File: config.mk
export PLATFORM = ihp-sg13g2
export DESIGN_NAME = rx_buffer_ctrl
export DESIGN_NICKNAME = d
export VERILOG_FILES = /design/src/rtl/rx_buffer_ctrl.sv
export SDC_FILE = /design/constraint.sdc
export NUM_CORES = 1
export LEC_CHECK = 0
export BUFFER_PORTS_ARGS = -buffer_cell sg13g2_buf_2
export CAP_MARGIN = 15
export CORE_MARGIN = 22
export CORE_UTILIZATION = 53
export DETAILED_ROUTE_END_ITERATION = 6
export GPL_ROUTABILITY_DRIVEN = 0
export PLACE_DENSITY_LB_ADDON = 0.15
export SLEW_MARGIN = 20
export SYNTH_ARGS = -nofsm -noshare
export SYNTH_HDL_FRONTEND = slang
export SYNTH_SLANG_ARGS = --single-unit
File: constraint.sdc
create_clock -name clk -period 1.15 [get_ports clk]
set_input_delay 0.23 -clock clk [delete_from_list [all_inputs] [get_ports clk]]
set_output_delay 0.23 -clock clk [all_outputs]
set_load 0.05 [all_outputs]
File: src/rtl/rx_buffer_ctrl.sv
// Receive-side byte buffer: FIFO between a UART-style receiver and a valid/ready stream,
// with framing-error clear handshake and saturating error-event counters.
module rx_buffer_ctrl #(
    parameter int DEPTH     = 8,
    parameter int CNT_WIDTH = 8
) (
    input  logic                      clk,
    input  logic                      rst,
    input  logic                      en,
    input  logic                      flush,
    input  logic [7:0]                rx_data,
    input  logic                      rx_data_valid,
    input  logic                      framing_err,
    input  logic                      overrun,
    output logic                      host_ready,
    output logic                      clear_framing_err,
    output logic [7:0]                m_data,
    output logic                      m_valid,
    input  logic                      m_ready,
    output logic [$clog2(DEPTH):0]    fifo_count,
    output logic [CNT_WIDTH-1:0]      ferr_count,
    output logic [CNT_WIDTH-1:0]      ovr_count,
    input  logic                      cnt_clear
);

    localparam int AW = $clog2(DEPTH);
    localparam logic [AW:0] FULL = (AW+1)'(DEPTH);

    typedef enum logic [1:0] {IDLE, RUN, FERR_CLR} state_t;

    logic [7:0]    mem [DEPTH];
    logic [AW-1:0] wptr, rptr;
    logic          push, pop;
    state_t        state;
    logic          cfe_q;
    logic          ovr_q;
    logic          ferr_entry, ovr_rise;

    // Full is judged on the registered count, so a pop while full frees space only next cycle.
    assign host_ready = en & ~flush & ~rst & (fifo_count < FULL);
    assign m_valid    = (fifo_count != '0) & ~rst;
    assign m_data     = (fifo_count != '0) ? mem[rptr] : 8'h00;
    assign push       = rx_data_valid & host_ready;
    assign pop        = m_valid & m_ready;

    always_ff @(posedge clk) begin
        if (push)
            mem[wptr] <= rx_data;
    end

    always_ff @(posedge clk) begin
        if (rst || flush) begin
            wptr       <= '0;
            rptr       <= '0;
            fifo_count <= '0;
        end else begin
            if (push)
                wptr <= wptr + AW'(1);
            if (pop)
                rptr <= rptr + AW'(1);
            case ({push, pop})
                2'b10:   fifo_count <= fifo_count + (AW+1)'(1);
                2'b01:   fifo_count <= fifo_count - (AW+1)'(1);
                default: fifo_count <= fifo_count;
            endcase
        end
    end

    assign ferr_entry        = (state != FERR_CLR) & framing_err;
    assign clear_framing_err = cfe_q & ~rst;

    always_ff @(posedge clk) begin
        if (rst) begin
            state <= IDLE;
            cfe_q <= 1'b0;
        end else begin
            case (state)
                IDLE: begin
                    if (framing_err) begin
                        state <= FERR_CLR;
                        cfe_q <= 1'b1;
                    end else if (en) begin
                        state <= RUN;
                    end
                end
                RUN: begin
                    if (framing_err) begin
                        state <= FERR_CLR;
                        cfe_q <= 1'b1;
                    end else if (!en) begin
                        state <= IDLE;
                    end
                end
                FERR_CLR: begin
                    if (!framing_err) begin
                        state <= en ? RUN : IDLE;
                        cfe_q <= 1'b0;
                    end
                end
                default: begin
                    state <= IDLE;
                    cfe_q <= 1'b0;
                end
            endcase
        end
    end

    assign ovr_rise = overrun & ~ovr_q;

    // Clear wins over the old value but a coincident event still counts as one.
    function automatic logic [CNT_WIDTH-1:0] cnt_next(input logic [CNT_WIDTH-1:0] c,
                                                      input logic inc, input logic clr);
        if (clr)
            return inc ? CNT_WIDTH'(1) : '0;
        if (inc && (c != '1))
            return c + CNT_WIDTH'(1);
        return c;
    endfunction

    always_ff @(posedge clk) begin
        if (rst) begin
            ovr_q      <= 1'b0;
            ferr_count <= '0;
            ovr_count  <= '0;
        end else begin
            ovr_q      <= overrun;
            ferr_count <= cnt_next(ferr_count, ferr_entry, cnt_clear);
            ovr_count  <= cnt_next(ovr_count, ovr_rise, cnt_clear);
        end
    end

endmodule

* After elaboration in Yosys (flattened, before gate mapping) *
Memories as Yosys holds them, arrays and structs flattened. A register that Yosys moved wholly into a read port is not among the register bits.
Index checks and enable logic that the tools add are counted.

word-level totals
  word-level logic and storage cells = 84
  RAM bits = 64
  memories = 1
  bits in registers = 30
  output and inout port bits = 31

memory list
  name  words  bits a word  read ports  clocked after Yosys merged registers in  write ports  RTL line  source
  mem   8      8            1           1                                        1            31        logic [7:0] mem [DEPTH];

operators by class
  $lt $le $gt $ge = 1
  add/subtract/negate cells = 6
  reduce and logical (&&, ||, !) cells = 11
  equal/unequal tests = 11
  muxes and demuxes = 34
  bitwise operators = 12

operators by type and width
  cell                   number
  $mux W8                9
  $add A8 B1 Y8 const B  2
  $ne A8 B8 Y1 const B   2
  $mux W1                15
  $mux W2                5
  $and A1 B1 Y1          9
  $pmux W4 S2            1
  $add A3 B1 Y3 const B  2
  $mux W3                2
  $ne A3 B3 Y1 const B   2
  $pmux W2 S3            1
  $reduce_bool A2 Y1     3
  $add A4 B1 Y4 const B  1
  $eq A2 B1 Y1 const B   2
  $eq A2 B2 Y1 const B   2
  $lt A4 B4 Y1 const B   1
  $ne A2 B2 Y1 const B   2
  $reduce_bool A4 Y1     1
  $sub A4 B1 Y4 const B  1
  $not A1 Y1             3
  $reduce_and A3 Y1      1
  $logic_and A1 B1 Y1    2
  $logic_not A2 Y1       1
  $ne A2 B1 Y1 const B   1
  other kinds (4)        4

* Depth between registers and ports, before layout *
Gate-level depths: netlist of the first run.

  word-level depth = 8
  gate-level depth with buffers = 6
  gate-level depth less buffers = 4

* Least setup slack after synthesis of the first run *
OpenSTA, ideal clock, no wires.

  kind = in2out
  from = in rst
  to = out host_ready
  arrival time = 1.057 ns
  path slack = -0.137 ns
  path buffers = 2
  data required time = 0.920 ns
  stages on the path = 4
  path through = or2_1 -> buf_4 -> buf_1 -> nor3_1

on the way
  word-level cells in the longest chain between the ends = 3

RTL lines
  what                         RTL line  source
  from (decl)                  8         input logic rst,
  $not A1 Y1                   40        assign host_ready = en & ~flush & ~rst & (fifo_count < FULL);
  $and A1 B1 Y1 (2 in series)  40
  to (decl)                    15        output logic host_ready,

No other way between the ends.

==> results.sh, run 1 <==
export IMPL_status="finished with violations"
export IMPL_violations="max-fanout violations, negative setup slack"
export IMPL_diodes=0
export IMPL_cts_buffers=17
export IMPL_max_cap_violations=0
export IMPL_startpoint_type="flip-flop"
export IMPL_num_io_pins=48
export IMPL_reg2reg_to="mem[1][1]"
export IMPL_antenna_found_initial=0
export IMPL_drt_first_iter_violations=148
export IMPL_drc_errors=0
export IMPL_fin_crit_sh_pct=120
export IMPL_ys_seq_area_share_pct=55.2
export IMPL_grt_remaining_overflow=0
export IMPL_ant_nets=0
export IMPL_yosysUniqueCellTypes=33
export IMPL_hp_class="input port to flip-flop"
export IMPL_clock_skew_ps=6.37
export IMPL_p_leak_nw=390
export IMPL_ys_top_cells_by_area="dfrbpq_1 55%, mux2_1 14%, mux4_1 7.1%, a21oi_1 2.1%, nor2_1 2.1%"
export IMPL_vias_per_cell=5.45
export IMPL_grt_pass1_wl_um=23200
export IMPL_clkSlewWorstSetupHoldPaths_ps=40
export IMPL_via_count=3148
export IMPL_power_density_nw_per_um2=656
export IMPL_final_area_um2=10700
export IMPL_arrival_ps=1150
export IMPL_synth_cells=389
export IMPL_worst_slew_pin_slew_ps=206
export IMPL_core_um2=15900
export IMPL_syn2layout_area_growth_pct=24.5
export IMPL_path_max_fanout=3
export IMPL_cts_sinks=97
export IMPL_die_y_um=171
export IMPL_dr_pass1_iters=4
export IMPL_r2r_start="fifo_count[3]"
export IMPL_cts_buffer_depth=2
export IMPL_synth_seq_cells=97
export IMPL_setup_viol=25
export IMPL_start_util_pct=54.3
export IMPL_drv_fanout=1
export IMPL_drive_gt1_share_pct=20.2
export IMPL_n_tap_cell=0
export IMPL_path_class="flip-flop to output port"
export IMPL_fmax_ghz=0.727
export IMPL_critPathCaptureType="output port"
export IMPL_die_area_um2=29400
export IMPL_route_final_wire_length_um=14300
export IMPL_dp_cells=538
export IMPL_setup_tns_final_ps=-2110
export IMPL_n_fill_cell=744
export IMPL_r2r_cells=7
export IMPL_rsz0062_at_grt="yes"
export IMPL_grt_pass1_vias=3544
export IMPL_period_needed_ps=1380
export IMPL_clockRootBuffer="buf_4"
export IMPL_worstPathRequired_ps=920
export IMPL_hp_start="overrun"
export IMPL_die_width_um=171
export IMPL_vdd_drop_max_uv=5390
export IMPL_grt_start_max_net_pins=17
export IMPL_ys_warn_count=1
export IMPL_drv_slew=0
export IMPL_multi_input_area_um2=3490
export IMPL_seq_area_um2=4760
export IMPL_cts_tree="built"
export IMPL_fin_nets=582
export IMPL_h_tree_depth=4
export IMPL_whs_path_depth=2
export IMPL_clk_latency_ps=330
export IMPL_netlist_area_um2=8610
export IMPL_slew_limit_headroom_pct=91.8
export IMPL_min_to="ovr_q"
export IMPL_synth_area_leader_cell="dfrbpq_1"
export IMPL_hold_violations=0
export IMPL_syn_area_per_cell_um2=22.1
export IMPL_final_setup_worst_slack_ps=-225
export IMPL_instances_no_fill=578
export IMPL_placed_area_um2=9870
export IMPL_track_usage_pct=7.04
export IMPL_dp_hpwl_um=10600
export IMPL_wire_per_inst_um=24.7
export IMPL_num_rows=33
export IMPL_r2r_slack_ps=-40
export IMPL_synth_top_area_share_pct=55.2
export IMPL_io_buffers=47
## cell families after synthesis
group | after synthesis | share of synthesized area [%]
flops | 97 | 55.2
buf+inv | 48 | 5.14
compound gates | 32 | 3.58
other cells | 1 | 0.0843
simple gates | 122 | 13.9
mux | 82 | 21.0
xor+xnor | 7 | 1.18
## worst max-delay path, cell delays in order, from the launching register on
cell and delay (ps):
dfrbpq_2 230, buf_2 120, mux4_1 230, nand2b_1 50, a21oi_2 80, buf_8 100
## routing by layer
metal | vias to the layer above | GRT usage (%) | share of wire [%] | wire length (um)
Metal4 | 0 | 0.0158 | 0.97 | 138
Metal5 | - | 0 | 0 | 0
Metal2 | 1392 | 18.0 | 55 | 7920
Metal3 | 14 | 11.0 | 44 | 6220
Metal1 | 1742 | - | - | -
## cells in the mapped netlist
cell type and count:
buf_4 10, nand2_1 14, or2_1 3, mux2_1 66, and3_1 2, nor2b_2 1, dfrbpq_1 97, tiehi 1
buf_1 18, xor2_1 1, nor2_2 1, a221oi_1 2, nor4_2 5, mux4_1 16, a22oi_1 4, nor4_1 6
nor2b_1 7, nand3_1 8, nor3_2 2, and4_1 6, or3_1 1, nand4_1 5, a21oi_1 20, nand2b_1 13
xnor2_1 6, nand3b_1 3, inv_1 12, buf_8 2, and2_1 6, nor2_1 25, nor3_1 14, o21ai_1 6
buf_2 6
## flip-flops by register name (all words and copies together), names as in the netlist, named ones only
register and cells:
cfe_q 1, wptr 3, ovr_count 8, rptr 3
ovr_q 1, ferr_count 8, state 2, mem 64
fifo_count 4
## layout make-up
| type | count | share of cell area, % |
|---|---|---|
| clock inverters | 15 | 0.762 |
| repair buffers | 97 | 11.5 |
| flip-flops and latches | 97 | 44.4 |
| clock buffers | 17 | 3.66 |
| multi-input cells | 243 | 32.5 |
| tie cells | 97 | 6.57 |
| inverters | 12 | 0.609 |
## through the flow
step	hold WS [ps]	power, mW	setup slack (ps)	util, %
6_report	71.6	7.04	-225	67.6
5_1_grt	55.0	7.26	-299	67.6
4_1_cts	58.8	7.08	-247	67.3
3_5_place_dp	304	5.11	-164	62.2
3_3_place_gp	297	5.10	-76.6	62.2
2_1_floorplan	280	5.03	-111	-
## report_power, final
part / switching (mW) / internal, mW
Sequential: 0.0425 / 4.70
Combinational: 0.173 / 0.171
Clock: 0.868 / 1.09
Total: 1.08 / 5.96
## worst max path at each step
stage               from         to
2_1_floorplan  flip-flop  m_data[4]
3_3_place_gp          en  mem[3][1]
3_5_place_dp          en  mem[3][7]
4_1_cts        flip-flop  m_data[4]
5_1_grt        flip-flop  m_data[4]
6_report       flip-flop  m_data[4]
## layout by cell type (no fill, tap or decap), types with 2 or more instances in the layout
cell type,instances
a221oi_1,2
o21ai_1,6
and2_1,6
tiehi,97
a21oi_1,12
nand2_1,11
dfrbpq_2,5
nor3_1,13
nand2b_1,13
mux4_1,16
dfrbpq_1,92
or2_1,2
nor4_2,5
nor2_2,4
buf_2,42
buf_4,4
and3_1,2
a22oi_1,4
nand4_1,5
nand3b_1,3
buf_8,40
nor2_1,22
and4_1,6
xnor2_1,6
nand2_2,3
nor3_2,3
inv_1,27
buf_1,27
nor2b_1,7
mux2_1,66
nor4_1,6
a21oi_2,8
nand3_1,8
## what timing repair did
| action | CTS | global route |
|---|---|---|
| pin swaps | 5 | 9 |
| endpoints found under the hold margin | 0 | 0 |
| resized for setup | 43 | 7 |
| hold buffers | 0 | 0 |
| endpoints found under the setup margin | 48 | 70 |
| setup buffers | 7 | 1 |
Note: power is estimated with default switching activity, not from simulation.
==> run 2, diff against run 1 <==
ABC_AREA = 1   (was default)
==> run 2 against run 1 <==
Compared with the run above: routed wire length up 21%; maximum frequency fell by 5.2%; sequential cell count did not move; the run still ends with max-fanout violations, negative setup slack unresolved; register-to-register slack about the same; synthesized cell count grew 44%; clock skew decreased by 2.3 ps; die area up 0.47%; worst hold slack got worse by 17 ps; area after synthesis rose by 0.63%; global-route usage grew 0.88 points.
==> results.sh, run 2 <==
export IMPL_status="finished with violations"
export IMPL_violations="max-fanout violations, negative setup slack"
export IMPL_largest_register="mem"
export IMPL_drv_slew=0
export IMPL_top_regs="mem (64), ferr_count (8), ovr_count (8)"
export IMPL_start_util_pct=54.4
export IMPL_path_max_fanout=5
export IMPL_io_buffers=47
export IMPL_setup_viol=24
export IMPL_synth_seq_cells=97
export IMPL_clkSlewWorstSetupHoldPaths_ps=40
export IMPL_fin_nets=825
export IMPL_pre_cts_slack_ps=-167
export IMPL_slew_limit_headroom_pct=90.5
export IMPL_vias_per_cell=5.46
export IMPL_dp_cells=746
export IMPL_dr_pass1_iters=4
export IMPL_synth_commonest_cells="110 x o21ai_1, 97 x dfrbpq_1, 97 x nand2_1, 59 x inv_1, 44 x a21oi_1"
export IMPL_fin_crit_sh_pct=126
export IMPL_dp_hpwl_um=12900
export IMPL_multi_input_area_um2=3510
export IMPL_worst_slew_pin_slew_ps=239
export IMPL_synth_top_area_share_pct=54.8
export IMPL_antenna_found_initial=0
export IMPL_critPathCaptureType="output port"
export IMPL_startpoint_type="flip-flop"
export IMPL_drc_errors=0
export IMPL_wl_metal4_um=771
export IMPL_via_count=4484
export IMPL_num_rows=33
export IMPL_synth_area_leader_cell="dfrbpq_1"
export IMPL_ant_nets=0
export IMPL_syn_area_per_cell_um2=15.5
export IMPL_metal2_length_um=9510
export IMPL_yosysUniqueCellTypes=24
export IMPL_largest_reg_flops=64
export IMPL_drive_gt1_share_pct=22.0
export IMPL_grt_pass1_wl_um=26600
export IMPL_syn2layout_area_growth_pct=35.4
export IMPL_yosys_area_share_xor_xnor_pct=0.670
export IMPL_route_final_wire_length_um=17300
export IMPL_max_cap_violations=0
export IMPL_most_common_layout_cells="110 x o21ai_1, 97 x tiehi, 87 x nand2_1"
export IMPL_synth_ff_type="dfrbpq_1"
export IMPL_final_common_cell="o21ai_1"
export IMPL_synth_simple_area_share_pct=19.3
export IMPL_worstPathRequired_ps=920
export IMPL_path_class="flip-flop to output port"
export IMPL_drt_first_iter_violations=223
export IMPL_wire_per_inst_um=21.1
export IMPL_n_tap_cell=0
export IMPL_hold_violations=0
export IMPL_synthMuxAreaShare_pct=1.67
export IMPL_ys_warn_count=1
export IMPL_die_y_um=172
export IMPL_whs_ps=54.4
export IMPL_diodes=0
export IMPL_seq_area_um2=4770
export IMPL_rsz0062_at_grt="yes"
export IMPL_grt_start_max_net_pins=17
export IMPL_arrival_ps=1220
export IMPL_cts_tree="built"
export IMPL_grt_pass1_vias=4271
export IMPL_cts_sinks=97
export IMPL_cts_buffers=17
export IMPL_setup_tns_final_ps=-2610
export IMPL_r2r_start="ovr_count[1]"
export IMPL_track_usage_pct=7.92
export IMPL_h_tree_depth=4
export IMPL_synth_comb_area_leader="simple AND/OR/NAND/NOR gates"
export IMPL_drv_fanout=1
export IMPL_power_density_nw_per_um2=601
export IMPL_clock_skew_ps=4.04
export IMPL_synth_cells=559
export IMPL_clockRootBuffer="buf_4"
export IMPL_final_setup_worst_slack_ps=-301
export IMPL_die_width_um=172
export IMPL_die_area_um2=29500
export IMPL_yosys_cell_count_top_type="o21ai_1"
export IMPL_netlist_area_um2=8670
export IMPL_p_leak_nw=345
export IMPL_synth_compound_area_share_pct=17.1
export IMPL_whs_path_depth=3
export IMPL_hp_class="input port to flip-flop"
export IMPL_vdd_drop_max_uv=8260
export IMPL_grt_remaining_overflow=0
export IMPL_core_um2=15900
export IMPL_r2r_cells=11
export IMPL_total_power_mw=7.05
export IMPL_n_fill_cell=691
export IMPL_instances_no_fill=821
export IMPL_r2r_slack_ps=-40
export IMPL_fmax_ghz=0.689
export IMPL_ys_top_cells_by_area="dfrbpq_1 55%, o21ai_1 12%, nand2_1 8.1%, a21oi_1 4.6%, inv_1 3.7%"
export IMPL_routed_wl_metal3_um=7060
export IMPL_cts_buffer_depth=2
export IMPL_period_needed_ps=1450
export IMPL_hp_start="overrun"
export IMPL_clk_latency_ps=340
export IMPL_num_io_pins=48
export IMPL_ys_seq_area_share_pct=54.8
==> run 2: where the power goes <==
group | switching (mW) | internal, mW
registers | 0.0332 | 4.66
logic | 0.240 | 0.142
clock network | 0.886 | 1.09
total | 1.16 | 5.90
==> run 2: final cells by class <==
| cell class | count | share of cell area, % |
|---|---|---|
| flip-flops and latches | 97 | 40.7 |
| multi-input cells | 377 | 29.9 |
| repair buffers | 159 | 16.5 |
| tie cells | 97 | 6.00 |
| clock buffers | 17 | 3.34 |
| inverters | 59 | 2.88 |
| clock inverters | 15 | 0.696 |
==> run 2: path summary, 6_finish.rpt <==
path / end
min: ovr_q
max reg2reg: ovr_count[5]
min reg2reg: mem[5][1]
max: m_data[1]
==> run 2: per-layer routing <==
layer / global-route usage [%] / part of all wire (%) / vias to the layer above
Metal1: - / - / 2337
Metal2: 21.4 / 55 / 2002
Metal3: 11.5 / 41 / 145
Metal4: 0.0473 / 4.4 / 0
Metal5: 0 / 0 / -
==> run 2: worst max-delay path, cell delays in order (launching register included) <==
cell and delay [ps]:
dfrbpq_2 210, buf_8 100, buf_16 70, buf_8 60
mux2_1 150, a22oi_1 100, a21oi_2 90, buf_8 100
==> run 2: repair_timing <==
item                                    4_1_cts  5_1_grt
resized for setup                            38       41
endpoints found under the setup margin       10       52
setup buffers                                 2       40
hold endpoints to repair                      0        1
hold buffers                                  0        1
pin swaps                                    11       22
==> run 2: cell families (layout without fill, tap and decap cells) <==
family / after synthesis / count (layout)
multiplexers: 8 / 8
AND/OR/NAND/NOR: 203 / 203
XOR/XNOR: 4 / 4
flip-flops: 97 / 97
other: 1 / 97
AO/OA/AOI/OAI: 162 / 162
buffers and inverters: 84 / 250
==> run 2: stage by stage <==
stage	util [%]	area (um^2)
6_report	73.7	11700
5_1_grt	73.7	11700
4_1_cts	69.6	11100
3_5_place_dp	65.2	10400
3_3_place_gp	65.2	10400
2_1_floorplan	-	9450
==> run 3, diff against run 2 <==
CORE_UTILIZATION = 40   (was 53)
==> run 3 against run 2 <==
Compared with the run above: the flow still finishes with violations (max-fanout violations, negative setup slack); non-clock buffer count rose by 11; worst setup slack improved by 32 ps; sequential share of layout area decreased by 2.1 points; critical endpoint is now m_data[4]; largest power group unchanged; via count is 4.0% lower; critical path type unchanged; largest cell class unchanged; highest routed layer unchanged; cell count increased by 1.3%.
==> results.sh, run 3 (same netlist as run 2, synthesis figures left out) <==
export IMPL_seq_area_um2=4770
export IMPL_period_needed_ps=1420
export IMPL_final_setup_worst_slack_ps=-269
export IMPL_r2r_cells=11
export IMPL_wire_per_inst_um=20.5
export IMPL_clk_latency_ps=310
export IMPL_clkSlewWorstSetupHoldPaths_ps=30
export IMPL_setup_viol=40
export IMPL_n_tap_cell=0
export IMPL_power_density_nw_per_um2=668
export IMPL_die_area_um2=36600
export IMPL_syn2layout_area_growth_pct=42.7
export IMPL_whs_ps=147
export IMPL_total_power_mw=8.26
export IMPL_io_buffers=47
export IMPL_die_width_um=191
export IMPL_h_tree_depth=4
export IMPL_track_usage_pct=6.32
export IMPL_cp_endpoint="m_data[4]"
export IMPL_violations="max-fanout violations, negative setup slack"
export IMPL_cts_buffer_depth=2
export IMPL_dp_hpwl_um=12600
export IMPL_via_count=4306
export IMPL_hold_violations=0
export IMPL_drc_errors=0
export IMPL_cts_sinks=97
export IMPL_multi_input_area_um2=3620
export IMPL_core_um2=21100
export IMPL_routed_wl_metal3_um=6920
export IMPL_arrival_ps=1190
export IMPL_die_y_um=191
export IMPL_antenna_found_initial=0
export IMPL_final_common_cell="o21ai_1"
export IMPL_fin_nets=836
export IMPL_top_regs="mem (64), ferr_count (8), ovr_count (8)"
export IMPL_clock_skew_ps=28.9
export IMPL_wl_metal4_um=486
export IMPL_largest_register="mem"
export IMPL_largest_reg_flops=64
export IMPL_fin_crit_sh_pct=123
export IMPL_setup_tns_final_ps=-3010
export IMPL_most_common_layout_cells="110 x o21ai_1, 97 x tiehi, 85 x dfrbpq_1"
export IMPL_startpoint_type="flip-flop"
export IMPL_drt_first_iter_violations=173
export IMPL_metal2_length_um=9630
export IMPL_clockRootBuffer="buf_8"
export IMPL_p_leak_nw=625
export IMPL_rsz0062_at_grt="yes"
export IMPL_fmax_ghz=0.705
export IMPL_worst_slew_pin_slew_ps=241
export IMPL_final_area_um2=12400
export IMPL_drv_fanout=1
export IMPL_cts_buffers=17
export IMPL_ant_nets=0
export IMPL_path_class="flip-flop to output port"
export IMPL_cts_tree="built"
export IMPL_grt_pass1_wl_um=26600
export IMPL_reg2reg_to="fifo_count[3]"
export IMPL_vias_per_cell=5.18
export IMPL_drive_gt1_share_pct=25.7
export IMPL_status="finished with violations"
export IMPL_num_rows=38
export IMPL_num_io_pins=48
export IMPL_r2r_start="fifo_count[3]"
export IMPL_start_util_pct=41.1
export IMPL_slew_limit_headroom_pct=90.4
export IMPL_drv_slew=0
export IMPL_grt_remaining_overflow=0
export IMPL_dr_pass1_iters=4
export IMPL_placed_area_um2=10300
export IMPL_worstPathRequired_ps=920
export IMPL_utilization_pct=58.6
export IMPL_hp_class="input port to flip-flop"
export IMPL_critPathCaptureType="output port"
export IMPL_route_final_wire_length_um=17000
export IMPL_max_cap_violations=0
export IMPL_n_fill_cell=1160
export IMPL_grt_start_max_net_pins=17
export IMPL_r2r_slack_ps=-70
export IMPL_grt_pass1_vias=4323
export IMPL_path_max_fanout=8
export IMPL_vdd_drop_max_uv=13400
export IMPL_diodes=0
-- run 3: changes by cell type in the layout (fill, tap and decap cells not counted), sizes merged --
cell / delta
buf: +10
dlygate4sd3: +1
-- run 3: worst min path at each step --
stage	endpoint	slack, ps	cells past startpoint	start
floorplan	flip-flop	260	1	rptr[2]
CTS	state[0]	40	2	framing_err
global placement	mem[5][5]	280	2	mem[5][5]
global route	state[0]	80	4	en
detailed placement	mem[1][3]	280	2	mem[1][3]
finish	state[0]	150	4	en
-- run 3: worst max-delay path, cell delays in order (launching register included) --
cell	delay, ps
dfrbpq_2	230
inv_8	50
buf_8	80
o21ai_1	130
o21ai_1	90
o21ai_1	140
a21oi_2	60
buf_8	100
-- run 3: area by class of cell --
cell class | count | share of cell area [%]
sequential | 97 | 38.6
clock buffer | 17 | 6.06
clock inverter | 15 | 0.660
inverter | 59 | 2.89
timing repair buffer | 170 | 16.9
multi-input combinational | 377 | 29.2
tie | 97 | 5.69
-- run 3: per-layer routing --
metal / up-vias / part of all wire [%] / GRT usage, %
Metal5: - / 0 / 0
Metal4: 0 / 2.9 / 0.0614
Metal3: 62 / 41 / 9.53
Metal2: 1887 / 57 / 16.5
Metal1: 2357 / - / -
-- run 3: where the power goes --
part           total [mW]  internal [mW]  switching (mW)
clock network        3.18           2.13            1.05
registers            4.70           4.67          0.0305
logic               0.381          0.145           0.236
-- run 3: timing repair --
item                                    in CTS  in global routing
cloned                                       0                  0
hold endpoints to repair                     0                  2
endpoints found under the setup margin      29                 83
hold buffers                                 0                  2
pin swaps                                   26                 27
setup buffers                                6                 49
resized for setup                           59                 64
-- run 3: through the flow --
stage / worst slack, ps / instances
after floorplan: -31.2 / 655
after global routing: -373 / 832
final: -269 / 832
after detailed placement: -122 / 743
after CTS: -279 / 781
after global placement: -88.4 / 743
